**config.mk**
```make
export PLATFORM = asap7
export DESIGN_NAME = mem_stage
export DESIGN_NICKNAME = d
export VERILOG_FILES = /design/src/rtl/mem_pkg.sv /design/src/rtl/mem_load_align.sv /design/src/rtl/mem_stage.sv
export SDC_FILE = /design/constraint.sdc
export NUM_CORES = 1
export LEC_CHECK = 0
export BUFFER_PORTS_ARGS = -buffer_cell BUFx2_ASAP7_75t_R
export CAP_MARGIN = 20
export CELL_PAD_IN_SITES_DETAIL_PLACEMENT = 1
export CELL_PAD_IN_SITES_GLOBAL_PLACEMENT = 1
export CORE_MARGIN = 0.5
export CORE_UTILIZATION = 36
export CORNER = TC
export DETAILED_ROUTE_END_ITERATION = 8
export PLACE_DENSITY = 0.87
export SYNTH_ARGS = -nofsm -noshare
export SYNTH_HDL_FRONTEND = slang
export SYNTH_SLANG_ARGS = --single-unit
```
**constraint.sdc**
```tcl
# times in ps, capacitances in fF
create_clock -name clk -period 480 [get_ports clk]
set_input_delay 96 -clock clk [delete_from_list [all_inputs] [get_ports clk]]
set_output_delay 96 -clock clk [all_outputs]
set_load 1 [all_outputs]
```
**src/rtl/mem_pkg.sv**
```systemverilog
// Shared types for the MEM pipeline stage: load/store encodings and FSM states.
// Latency: n/a (types and helpers only).
// Backpressure: n/a.
package mem_pkg;

  typedef enum logic [2:0] {
    LD_NONE = 3'b000,
    LB      = 3'b001,
    LH      = 3'b010,
    LW      = 3'b011,
    LBU     = 3'b100,
    LHU     = 3'b101
  } load_type_e;

  // 2'b11 is decoded as a word store.
  typedef enum logic [1:0] {
    SZ_BYTE  = 2'b00,
    SZ_HALF  = 2'b01,
    SZ_WORD  = 2'b10,
    SZ_WORD2 = 2'b11
  } store_size_e;

  typedef enum logic [1:0] {
    IDLE = 2'b00,
    WAIT = 2'b01,
    ERR  = 2'b10
  } state_e;

  // Encodings 110/111 are not loads.
  function automatic logic is_load(input logic [2:0] t);
    return (t >= 3'b001) && (t <= 3'b101);
  endfunction

endpackage

```
**src/rtl/mem_load_align.sv**
```systemverilog
// Load aligner: picks the addressed byte/half out of a read word and extends it.
// Latency: combinational. Backpressure: none.
// Ports: rdata (read word), addr_lo (byte offset), ld_type (load encoding), ld_data (result).
module mem_load_align
  import mem_pkg::*;
(
  input  logic [31:0] rdata,
  input  logic [1:0]  addr_lo,
  input  logic [2:0]  ld_type,
  output logic [31:0] ld_data
);

  logic [7:0]  byte_sel;
  logic [15:0] half_sel;

  always_comb begin
    byte_sel = rdata[7:0];
    case (addr_lo)
      2'd1:    byte_sel = rdata[15:8];
      2'd2:    byte_sel = rdata[23:16];
      2'd3:    byte_sel = rdata[31:24];
      default: byte_sel = rdata[7:0];
    endcase
    half_sel = addr_lo[1] ? rdata[31:16] : rdata[15:0];

    ld_data = rdata;
    case (load_type_e'(ld_type))
      LB:      ld_data = {{24{byte_sel[7]}}, byte_sel};
      LH:      ld_data = {{16{half_sel[15]}}, half_sel};
      LBU:     ld_data = {24'h0, byte_sel};
      LHU:     ld_data = {16'h0, half_sel};
      default: ld_data = rdata; // LW, and don't-care for non-loads
    endcase
  end

endmodule

```
**src/rtl/mem_stage.sv**
```systemverilog
// MEM stage: drives the data-memory port, aligns loads, registers MEM/WB; watchdog on waits.
// Latency: 1 cycle to WB when dm_ready is high in the access cycle; +1 per wait cycle.
// Backpressure: mem_stall = pending & ~dm_ready holds upstream; stalled cycles push a WB bubble.
// Ports: EX/MEM inputs (*_mem), data-memory port (dm_*), mem_stall, fw_from_mem,
// MEM/WB outputs (*_wb), sticky bus_err; misalign_err exists only with MEM_MISALIGN_CHK_EN.
module mem_stage
  import mem_pkg::*;
#(
  parameter int unsigned TIMEOUT_CYCLES = 255
) (
  input  logic        clk,
  input  logic        rst,
  input  logic [31:0] alu_out_mem,
  input  logic [31:0] store_data_mem,
  input  logic [1:0]  store_size_mem,
  input  logic [2:0]  is_load_mem,
  input  logic        is_store_mem,
  input  logic [4:0]  rd_addr_mem,
  input  logic        wb_en_mem,
  output logic        dm_req,
  output logic [3:0]  dm_we,
  output logic [31:0] dm_addr,
  output logic [31:0] dm_wdata,
  input  logic [31:0] dm_rdata,
  input  logic        dm_ready,
  output logic        mem_stall,
  output logic [31:0] fw_from_mem,
  output logic [4:0]  rd_addr_wb,
  output logic        wb_en_wb,
  output logic [31:0] wb_data_wb,
  output logic        bus_err
`ifdef MEM_MISALIGN_CHK_EN
  ,
  output logic        misalign_err
`endif
);

  localparam logic [7:0] TO_LIM = 8'(TIMEOUT_CYCLES);

  state_e      state;
  logic [7:0]  wait_cnt;
  logic        ld, mem_op, mis, pending, wb_kill;
  logic [3:0]  we_lanes;
  logic [31:0] wdata_lanes, ld_data, wb_data_next;

  assign ld     = is_load(is_load_mem);
  assign mem_op = ld | is_store_mem;

`ifdef MEM_MISALIGN_CHK_EN
  logic half_acc, word_acc;
  always_comb begin
    half_acc = 1'b0;
    word_acc = 1'b0;
    if (ld) begin
      half_acc = (is_load_mem == LH) || (is_load_mem == LHU);
      word_acc = (is_load_mem == LW);
    end else if (is_store_mem) begin
      half_acc = (store_size_mem == SZ_HALF);
      word_acc = store_size_mem[1];
    end
    mis = mem_op & ((half_acc & alu_out_mem[0]) | (word_acc & (|alu_out_mem[1:0])));
  end

  always_ff @(posedge clk) begin
    if (!rst) misalign_err <= 1'b0;
    else if (mis) misalign_err <= 1'b1;
  end
`else
  assign mis = 1'b0;
`endif

  // A misaligned access never reaches memory, so it never waits.
  assign pending   = mem_op & (state != ERR) & ~mis;
  assign mem_stall = pending & ~dm_ready;
  assign wb_kill   = mem_op & ((state == ERR) | mis);

  always_comb begin
    we_lanes    = 4'b1111;
    wdata_lanes = store_data_mem;
    case (store_size_mem)
      2'b00: begin
        we_lanes    = 4'b0001 << alu_out_mem[1:0];
        wdata_lanes = {4{store_data_mem[7:0]}};
      end
      2'b01: begin
        we_lanes    = 4'b0011 << {alu_out_mem[1], 1'b0};
        wdata_lanes = {2{store_data_mem[15:0]}};
      end
      default: ;
    endcase
  end

  assign dm_req      = pending;
  // A load flag wins over a simultaneous store flag.
  assign dm_we       = (pending && is_store_mem && !ld) ? we_lanes : 4'b0000;
  assign dm_wdata    = wdata_lanes;
  assign dm_addr     = {alu_out_mem[31:2], 2'b00};
  assign fw_from_mem = alu_out_mem;

  mem_load_align u_align (
    .rdata   (dm_rdata),
    .addr_lo (alu_out_mem[1:0]),
    .ld_type (is_load_mem),
    .ld_data (ld_data)
  );

  assign wb_data_next = ld ? ld_data : alu_out_mem;

  always_ff @(posedge clk) begin
    if (!rst) begin
      state      <= IDLE;
      wait_cnt   <= 8'd0;
      bus_err    <= 1'b0;
      rd_addr_wb <= 5'd0;
      wb_en_wb   <= 1'b0;
      wb_data_wb <= 32'd0;
    end else begin
      case (state)
        IDLE: begin
          if (pending && !dm_ready) begin
            state    <= WAIT;
            wait_cnt <= 8'd1;
          end
        end
        WAIT: begin
          // Leaving on !pending keeps the FSM sane if upstream ever drops the request.
          if (dm_ready || !pending) begin
            state    <= IDLE;
            wait_cnt <= 8'd0;
          end else if (wait_cnt == TO_LIM) begin
            state   <= ERR;
            bus_err <= 1'b1;
          end else begin
            wait_cnt <= wait_cnt + 8'd1;
          end
        end
        default: state <= ERR; // ERR holds until reset
      endcase

      if (mem_stall) begin
        wb_en_wb <= 1'b0; // bubble; rd/data hold
      end else begin
        rd_addr_wb <= rd_addr_mem;
        wb_en_wb   <= wb_en_mem & ~wb_kill;
        wb_data_wb <= wb_data_next;
      end
    end
  end

endmodule

```
==> out/qor.txt, run 1 <==
===========================================================================================
Maximum vdd drop .............................................................     1.345 mV
Clock-pin slew on the worst setup and hold paths .............................        25 ps
Proportion of power drawn by the clock network ...............................        0.194
Internal power component .....................................................     235.9 uW
Max-Cap Viols ................................................................            0
CP startpoint kind ...........................................................    input pin
Overall die area .............................................................    191.9 um2
Worst Hold Slack .............................................................     51.85 ps
Part of the Yosys area used for sequential elements ..........................       0.2403
Switching Power ..............................................................     108.2 uW
Static leakage ...............................................................   0.06329 uW
Number of top-level pins .....................................................          252
Largest fanout on the critical path ..........................................           34
Crit path max-delay family ................................................... buffers and inverters
Placement-stage worst setup slack ............................................     64.57 ps
Clock Latency Late Sink ......................................................        58 ps
Pwr per Cell Area ............................................................  4683 nW/um2
Fraction of final layout cells with drive strength greater than 1 ............       0.5489
Final min period .............................................................     418.0 ps
Setup Total Neg Slack ........................................................         0 ps
Critical Path Sink Type ......................................................  output port
Number of setup violations in the final report ...............................            0
Yosys cell types .............................................................           35
Worst hold path type .........................................................       in2reg
Arr. time, crit path .........................................................       322 ps
Setup repair after global routing missed its margin ..........................           no
Maximum number of buffers from clock root to sink ............................            2
Net count of the finished layout .............................................          827
H-tree depth .................................................................            2
WL final .....................................................................      1844 um
Worst Slack Setup Final ......................................................     61.95 ps
Number of antenna cells inserted .............................................            0
Vert. Die Dim ................................................................     13.85 um
Number of buffers inserted by hold repair at cts .............................            0
Max incr delay on CP .........................................................        39 ps
Yosys synthesis warning count ................................................            1
Seq cells post-synth .........................................................           49
Fraction of power consumed by sequential logic ...............................        0.393
Routability-driven placement congestion ratio ................................       0.5819
Flip-flop cell with the highest count after synthesis ........................ DFFHQNx1_ASAP7_75t_R
Crit Path Class ..............................................................       in2out
Net Sw Frac ..................................................................       0.3145
Syn avg cell area ............................................................   0.1058 um2
Number of vias in the routed layout ..........................................         5768
Cell with the most instances on the worst path ............................... BUFx2_ASAP7_75t_R
Netlist area before placement ................................................    59.46 um2
Placement Rows ...............................................................           47
Number of clock buffers inserted by TritonCTS ................................            5
Post-CTS resize count ........................................................            0
Clk sinks ....................................................................           49
Post-detailed-route DRC marker count .........................................            0
Final Skew ...................................................................     3.730 ps
Max Freq .....................................................................     2392 MHz
Pins over their slew limit ...................................................            0
Chip width ...................................................................     13.85 um
Post-CTS Setup Repair Bufs ...................................................            0
Actual slew at the worst max-slew pin ........................................     185.3 ps
Cell at the slowest stage of the critical path ............................... AO221x2_ASAP7_75t_R
Max-Slew Margin vs Limit .....................................................       0.4211
Clock root cell .............................................................. BUFx4_ASAP7_75t_R
Total global routing overflow ................................................            0
Result of the run ............................................................    completed
Clock tree from TritonCTS ....................................................        built
Asr flop ratio synth .........................................................            0
Layout Area Growth over Synthesis ............................................       23.62%
Post-route ant nets ..........................................................            0
Endpoint required time on the critical path ..................................       384 ps
Via count of the first global-routing pass ...................................         5820
List of cells traversed by the critical path ................................. BUFx2 -> NOR3x1 -> OR2x2 -> AO221x2 -> INVx3 -> BUFx2
Buffers on Ports .............................................................          249
Starting Density .............................................................       0.3661
Combinational share of power .................................................        0.412
Pin count of the biggest net entering global routing .........................           58
Synth Instances ..............................................................          562
Fraction of the cycle the final worst path needs .............................       0.8709
Core area ....................................................................    162.4 um2
Wirelength per Cell ..........................................................     2.277 um
Detailed-route vias per instance .............................................        7.121
Total Routing Usage GR .......................................................       0.1132
Global-route wire length before repair .......................................      2803 um
Number of design-rule violations left by the first detailed-router iteration .          140
First-pass iteration count of the detailed router ............................            4
Detailed placement HPWL ......................................................      1505 um
Count of endpoints failing hold in the final timing report ...................            0
Worst path buffer plus inverter count ........................................            3
===========================================================================================
==> synth_stat cells (all sizes together) (8+ instances only) <==
master	number	area [um2]
AO22	20	2.770
OR3	17	1.487
DFFHQN	49	14.29
OA21	22	2.245
NOR2	13	1.137
OR2	8	0.6998
AO21	86	7.523
AND3	39	3.441
AND2	59	5.161
OA211	24	2.799
INV	60	2.654
AO32	11	1.283
BUF	109	8.209
==> final timing paths <==
| check | cells past startpoint | to | slack [ps] | startpoint |
|---|---|---|---|---|
| setup reg to reg | 5 | wb_data_wb[30] | 139 | state[1] |
| setup / recovery | 6 | mem_stall | 62 | is_load_mem[2] |
| hold reg to reg | 2 | wb_data_wb[13] | 67 | wb_data_wb[13] |
| hold / removal | 2 | wb_en_wb | 52 | wb_en_mem |
==> cells by family (layout without fill, tap and decap cells) <==
kind of cell              after synthesis  after routing  share of synthesized area
DFF                                    49             49                     0.2403
buffers and inverters                 169            322                     0.1827
and+or+nand+nor                       160            160                     0.2455
other                                   1              2                  0.0007357
xor gates and xnor gates                6              6                    0.01717
AOI/OAI and AO/OA                     177            177                     0.3136
==> power by group through the flow <==
stage          Sequential (uW)  Clock (uW)  Combinational, uW
3_3_place_gp               140           0                139
3_5_place_dp               141           0                142
4_1_cts                    135        68.1                142
5_1_grt                    136        71.9                148
2_1_floorplan              140           0               97.3
6_report                   135        66.9                142
==> registers in the layout (all words and copies together), names as in the netlist <==
signal,count
wb_data_wb,32
wait_cnt,8
rd_addr_wb,5
state,2
bus_err,1
wb_en_wb,1
==> cell type report <==
| class | instances | area [um2] |
|---|---|---|
| clock buffer | 6 | 0.7144 |
| clock inverter | 1 | 0.07290 |
| fill | 1230 | 88.91 |
| inverter | 60 | 2.654 |
| multi-input combinational | 343 | 34.26 |
| sequential | 49 | 14.29 |
| tap | 94 | 2.741 |
| tie | 2 | 0.08748 |
| timing repair buffer | 255 | 18.68 |
==> cells in the final DEF, fill, tap and decap left out, drive strengths merged, types with 4 or more instances in the layout <==
| cell type | count |
|---|---|
| AND2 | 59 |
| AND3 | 39 |
| AND4 | 6 |
| AO21 | 86 |
| AO22 | 20 |
| AO221 | 7 |
| AO32 | 11 |
| BUF | 261 |
| DFFHQN | 49 |
| INV | 61 |
| NAND2 | 4 |
| NOR2 | 13 |
| OA21 | 22 |
| OA211 | 24 |
| OR2 | 8 |
| OR3 | 17 |
| OR4 | 7 |
| XNOR2 | 6 |
==> per-stage QoR <==
stage	total power [uW]	util	cell area [um2]	cells
finish	344.2	0.4526	73.50	810
global route	355.8	0.4526	73.50	810
CTS	345.8	0.4526	73.50	810
detailed placement	282.4	0.4477	72.71	803
global placement	279.4	0.4477	72.71	803
floorplan	237.4	-	59.50	563
==> worst reg2reg max path, stage delays in order, from the launching register on <==
cell,delay [ps]
DFFHQNx1_ASAP7_75t_R,80
INVx1_ASAP7_75t_R,42
AO221x2_ASAP7_75t_R,46
BUFx3_ASAP7_75t_R,54
AND3x2_ASAP7_75t_R,70
AO22x1_ASAP7_75t_R,38
==> per-layer routing <==
layer,up-vias,track usage,wire (um)
M2,2972,0.2261,614
M1,2175,-,-
M5,0,0.03852,114
M6,0,0,0
M7,-,0,0
M4,161,0.04460,199
M3,460,0.2395,916
Note: power is estimated with default switching activity, not from simulation.
==> run 2, diff against run 1 <==
Settings changed: CELL_PAD_IN_SITES_GLOBAL_PLACEMENT 1 to 2, CORE_UTILIZATION 36 to 28, CTS_BUF_LIST set to BUFx16f_ASAP7_75t_R.
==> run 2 against run 1 <==
Effect of this change: combinational power barely moved; die area rose by 26%; clock-buffer cell count did not move; flip-flop and latch count did not move; non-clock buffer count rose by 1; highest routed layer unchanged; global-route usage fell by 2.1 points; critical endpoint unchanged; largest power group unchanged; sequential share of layout area fell by 0.44 points; core utilization fell by 9.1 points; register-to-register slack improved by 7 ps; worst hold slack improved by 16 ps.
==> out/qor.txt, run 2 (same netlist as run 1, synthesis figures left out) <==
===========================================================================================
Result of the run ............................................................    completed
Crit Path Class ..............................................................       in2out
Max-Cap Viols ................................................................            0
Detailed-route vias per instance .............................................        7.025
Post-CTS resize count ........................................................            0
Pins over their slew limit ...................................................            0
Actual slew at the worst max-slew pin ........................................     117.7 ps
Worst hold path type .........................................................      reg2reg
Final min period .............................................................     440.0 ps
Hold Crit Start .............................................................. wb_data_wb[10]
List of cells traversed by the critical path ................................. BUFx2 -> NOR3x1 -> OR2x2 -> AO221x2 -> INVx3 -> BUFx2
Number of design-rule violations left by the first detailed-router iteration .          139
Wirelength per Cell ..........................................................     2.301 um
Commonest non-fill, non-tap cell in the layout ............................... BUFx2_ASAP7_75t_R
CP startpoint kind ...........................................................    input pin
Largest registers ............................................................ wb_data_wb: 32 flops, wait_cnt: 8 flops, rd_addr_wb: 5 flops
Pin count of the biggest net entering global routing .........................           40
Fraction of the cycle the final worst path needs .............................       0.9167
Max incr delay on CP .........................................................        51 ps
M3 layer wire length in the routed design ....................................       909 um
Endpoint required time on the critical path ..................................       384 ps
Length of routed M4 wiring ...................................................       188 um
Cell with the most instances on the worst path ............................... BUFx2_ASAP7_75t_R
Chip width ...................................................................     15.57 um
Number of clock buffers inserted by TritonCTS ................................            5
Pwr per Cell Area ............................................................  5505 nW/um2
Placement Rows ...............................................................           53
Post-detailed-route DRC marker count .........................................            0
Number of antenna cells inserted .............................................            0
Starting Density .............................................................       0.2860
Number of flip-flops under the largest register name .........................           32
Setup Total Neg Slack ........................................................         0 ps
Count of endpoints failing hold in the final timing report ...................            0
Core area ....................................................................    207.9 um2
Critical Path Sink Type ......................................................  output port
Number of vias in the routed layout ..........................................         5789
Clock tree from TritonCTS ....................................................        built
Buffers on Ports .............................................................          249
Overall power consumption ....................................................     413.9 uW
Vert. Die Dim ................................................................     15.57 um
First-pass iteration count of the detailed router ............................            5
Number of setup violations in the final report ...............................            0
Clk sinks ....................................................................           49
Number of top-level pins .....................................................          252
Post-CTS Setup Repair Bufs ...................................................            0
Clock Latency Late Sink ......................................................        42 ps
Clock-pin slew on the worst setup and hold paths .............................        12 ps
Fraction of final layout cells with drive strength greater than 1 ............       0.5501
Setup slack of the worst register-to-register path ...........................       146 ps
Arr. time, crit path .........................................................       344 ps
Largest fanout on the critical path ..........................................           28
Launching instance or port of the critical path .............................. is_load_mem[2]
H-tree depth .................................................................            2
Via count of the first global-routing pass ...................................         5798
Static leakage ...............................................................   0.06559 uW
Post-route ant nets ..........................................................            0
Setup repair after global routing missed its margin ..........................           no
Number of buffers inserted by hold repair at cts .............................            0
Maximum vdd drop .............................................................     1.990 mV
Max Freq .....................................................................     2273 MHz
Total Routing Usage GR .......................................................      0.09245
Routability-driven placement congestion ratio ................................       0.5597
Net count of the finished layout .............................................          828
Max-Slew Margin vs Limit .....................................................       0.6321
M2 routed wirelength after detailed routing ..................................       668 um
Maximum number of buffers from clock root to sink ............................            2
Clock root cell .............................................................. BUFx16f_ASAP7_75t_R
Total global routing overflow ................................................            0
Final Skew ...................................................................     2.934 ps
WL final .....................................................................      1896 um
Overall die area .............................................................    242.5 um2
Detailed placement HPWL ......................................................      1542 um
Reg2Reg Launch Point .........................................................     state[1]
Top reg by flops .............................................................   wb_data_wb
Top library cells by usage in the layout, fill and taps aside ................ BUFx2_ASAP7_75t_R, AO21x1_ASAP7_75t_R, INVx1_ASAP7_75t_R, AND2x2_ASAP7_75t_R, DFFHQNx1_ASAP7_75t_R
Global-route wire length before repair .......................................      2892 um
Cell at the slowest stage of the critical path ............................... OR2x2_ASAP7_75t_R
Layout Area Growth over Synthesis ............................................       26.46%
===========================================================================================
==> run 2: cell count changes in the layout (fill, tap and decap cells not counted), sizes merged <==
cell	delta
INV	+1
BUF	+1
==> run 2: metrics by stage <==
| step | hold WS [ps] | setup slack (ps) | std cells | utilization | area (um2) |
|---|---|---|---|---|---|
| floorplan | 69.16 | 109.0 | 563 | - | 59.50 |
| detailed placement | 67.67 | 46.11 | 816 | 0.3519 | 73.15 |
| finish | 67.58 | 39.99 | 824 | 0.3617 | 75.19 |
| global route | 67.52 | 29.27 | 824 | 0.3617 | 75.19 |
| global placement | 67.67 | 51.09 | 816 | 0.3519 | 73.15 |
| CTS | 67.98 | 46.08 | 824 | 0.3617 | 75.19 |
==> run 2: metal layers <==
metal | vias to the layer above | track usage | part of all wire
M6 | 0 | 0 | 0
M3 | 442 | 0.1927 | 0.48
M5 | 0 | 0.03474 | 0.068
M1 | 2177 | - | -
M4 | 164 | 0.03253 | 0.099
M2 | 3006 | 0.1885 | 0.35
M7 | - | 0 | 0
==> run 2: layout make-up <==
type / instances / area [um2]
Multi-Input combinational cell: 343 / 34.26
Sequential cell: 49 / 14.29
Clock inverter: 2 / 0.1166
Tap cell: 106 / 3.091
Clock buffer: 6 / 1.925
Timing Repair Buffer: 256 / 18.76
Inverter: 60 / 2.654
Tie cell: 2 / 0.08748
Fill cell: 1413 / 132.7
==> run 2: critical path, delay by kind of cell <==
family	cells	cell delay (ps)
AOI/OAI and AO/OA	1	49
buffers and inverters	3	100
and+or+nand+nor	2	87
==> run 2: path summary, 6_finish.rpt <==
kind               endpoint  cells after the start
max               mem_stall                      6
min          wb_data_wb[10]                      2
max reg2reg  wb_data_wb[30]                      5
min reg2reg  wb_data_wb[10]                      2
==> run 2: power by group <==
part	total (uW)	internal, uW	switching, uW
Sequential	137	134	3.11
Combinational	142	74.9	66.5
Clock	135	87.2	47.7
Total	414	297	117
==> run 3, diff against run 2 <==
Settings changed: CORE_UTILIZATION 28 to 26, PLACE_DENSITY 0.87 to 0.82.
Clock period 480 ps to 505 ps, I/O delays scaled along.
==> run 3 against run 2 <==
Effect of this change: first-iteration DRC count fell by 12%; largest power group unchanged; cell count rose by 0.36%; highest routed layer unchanged; flip-flop and latch count did not move; largest cell class unchanged.
==> out/qor.txt, run 3 (same netlist as run 1, synthesis figures left out) <==
===========================================================================================
Result of the run ............................................................    completed
Number of antenna cells inserted .............................................            0
Final min period .............................................................     442.7 ps
Internal power component .....................................................     268.6 uW
Global-route wire length before repair .......................................      2824 um
Worst Slack Setup Final ......................................................     62.29 ps
Clock tree from TritonCTS ....................................................        built
Critical Path Sink Type ......................................................  output port
R2R depth ....................................................................            7
Chip width ...................................................................     16.12 um
Proportion of power drawn by the clock network ...............................        0.302
Pin count of the biggest net entering global routing .........................           40
Starting Density .............................................................       0.2658
Clock Latency Late Sink ......................................................        41 ps
Post-route ant nets ..........................................................            0
Detailed placement HPWL ......................................................      1531 um
Detailed-route vias per instance .............................................        6.884
Number of setup violations in the final report ...............................            0
Number of buffers inserted by hold repair at cts .............................            0
List of cells traversed by the critical path ................................. BUFx2 -> NOR3x1 -> OR2x2 -> AO221x2 -> INVx3 -> BUFx2
Count of endpoints failing hold in the final timing report ...................            0
Largest registers ............................................................ wb_data_wb: 32 flops, wait_cnt: 8 flops, rd_addr_wb: 5 flops
Max Freq .....................................................................     2259 MHz
Maximum number of buffers from clock root to sink ............................            2
Clk sinks ....................................................................           49
Max-Cap Viols ................................................................            0
Setup slack of the worst register-to-register path ...........................       174 ps
Fraction of power consumed by sequential logic ...............................        0.345
Number of design-rule violations left by the first detailed-router iteration .          122
Net Sw Frac ..................................................................       0.2901
Wirelength per Cell ..........................................................     2.288 um
Worst hold path type .........................................................      reg2reg
Setup repair after global routing missed its margin ..........................           no
Post-CTS Setup Repair Bufs ...................................................            0
Post-detailed-route DRC marker count .........................................            0
Final Skew ...................................................................     2.325 ps
First-pass iteration count of the detailed router ............................            2
Crit Path Class ..............................................................       in2out
Number of clock buffers inserted by TritonCTS ................................            5
Endpoint required time on the critical path ..................................       404 ps
Pwr per Cell Area ............................................................  5051 nW/um2
Instance area at placement ...................................................    73.18 um2
Max-Slew Margin vs Limit .....................................................       0.6254
Crit path max-delay family ................................................... buffers and inverters
Fraction of final layout cells with drive strength greater than 1 ............       0.5481
Total Routing Usage GR .......................................................      0.08495
Worst R2R End ................................................................ wb_data_wb[1]
Switching Power ..............................................................     109.8 uW
Reg2Reg Launch Point .........................................................     state[1]
CP startpoint kind ...........................................................    input pin
Static leakage ...............................................................   0.06500 uW
Actual slew at the worst max-slew pin ........................................     119.9 ps
Placement-stage worst setup slack ............................................     64.78 ps
Clock root cell .............................................................. BUFx16f_ASAP7_75t_R
Top reg by flops .............................................................   wb_data_wb
Via count of the first global-routing pass ...................................         5479
Buffers on Ports .............................................................          249
WL final .....................................................................      1892 um
Overall die area .............................................................    259.9 um2
Top library cells by usage in the layout, fill and taps aside ................ BUFx2_ASAP7_75t_R, AO21x1_ASAP7_75t_R, INVx1_ASAP7_75t_R, AND2x2_ASAP7_75t_R, DFFHQNx1_ASAP7_75t_R
Number of cells traversed by the worst hold path .............................            2
Net count of the finished layout .............................................          827
Maximum vdd drop .............................................................     2.160 mV
Combinational share of power .................................................        0.353
Worst Hold Slack .............................................................     67.00 ps
Core area ....................................................................    223.7 um2
Number of top-level pins .....................................................          252
Clock-pin slew on the worst setup and hold paths .............................        13 ps
Cell at the slowest stage of the critical path ............................... BUFx2_ASAP7_75t_R
Post-CTS resize count ........................................................            0
Commonest non-fill, non-tap cell in the layout ............................... BUFx2_ASAP7_75t_R
Final cell area excluding filler cells .......................................    74.94 um2
Placement Rows ...............................................................           55
Setup Total Neg Slack ........................................................         0 ps
Max incr delay on CP .........................................................        44 ps
Arr. time, crit path .........................................................       342 ps
Largest fanout on the critical path ..........................................           30
Total global routing overflow ................................................            0
Number of flip-flops under the largest register name .........................           32
Worst path buffer plus inverter count ........................................            3
Worst min-delay path endpoint ................................................ wb_data_wb[12]
Number of vias in the routed layout ..........................................         5693
Layout Area Growth over Synthesis ............................................       26.04%
Vert. Die Dim ................................................................     16.12 um
Hold Crit Start .............................................................. wb_data_wb[12]
Pins over their slew limit ...................................................            0
Routability-driven placement congestion ratio ................................       0.5598
H-tree depth .................................................................            2
Cell with the most instances on the worst path ............................... BUFx2_ASAP7_75t_R
Fraction of the cycle the final worst path needs .............................       0.8767
===========================================================================================
-- run 3: cell count changes in the layout (fill, tap and decap cells not counted), sizes merged --
| cell | before | now |
|---|---|---|
| INV | 62 | 63 |
| BUF | 262 | 260 |
-- run 3: layer usage --
layer  GRT usage  up-vias  routed length, um
M4       0.03500      151                180
M7             0        -                  0
M3        0.1618      403                853
M6             0        0                  0
M1             -     2176                  -
M5       0.03748        0                144
M2        0.1827     2963                713
-- run 3: per-stage QoR --
stage,utilization,total power (uW),cells
6_report,0.3350,378.5,827
5_1_grt,0.3350,390.6,827
4_1_cts,0.3350,381.4,827
3_5_place_dp,0.3271,268.3,819
3_3_place_gp,0.3271,267.8,819
2_1_floorplan,-,225.6,563
-- run 3: final cells by class --
type	count	area, um2
flip-flops and latches	49	14.29
multi-input cells	343	34.26
well taps	110	3.208
inverters	60	2.654
fillers	1430	148.8
clock buffers	5	1.604
repair buffers	255	18.68
clock inverters	3	0.1604
tie cells	2	0.08748
-- run 3: power groups by stage --
stage,Clock (uW),Sequential [uW],Combinational [uW]
4_1_cts,116,131,135
6_report,114,131,134
3_3_place_gp,0,133,134
2_1_floorplan,0,133,92.5
3_5_place_dp,0,134,135
5_1_grt,119,131,141
-- run 3: worst max path at each step --
stage	start	endpoint	slack, ps	depth (start not counted)
after floorplan	is_load_mem[2]	mem_stall	124	7
after global placement	is_load_mem[1]	mem_stall	68	6
after detailed placement	is_load_mem[1]	mem_stall	65	6
after CTS	is_load_mem[1]	mem_stall	65	6
after global routing	is_load_mem[1]	mem_stall	51	6
final	is_load_mem[1]	mem_stall	62	6
-- run 3: worst register-to-register path, delay by kind of cell, from the launching register on --
family | cells | stage delay (ps)
flip-flops | 1 | 74
buffers and inverters | 3 | 122
AO/OA/AOI/OAI | 4 | 130
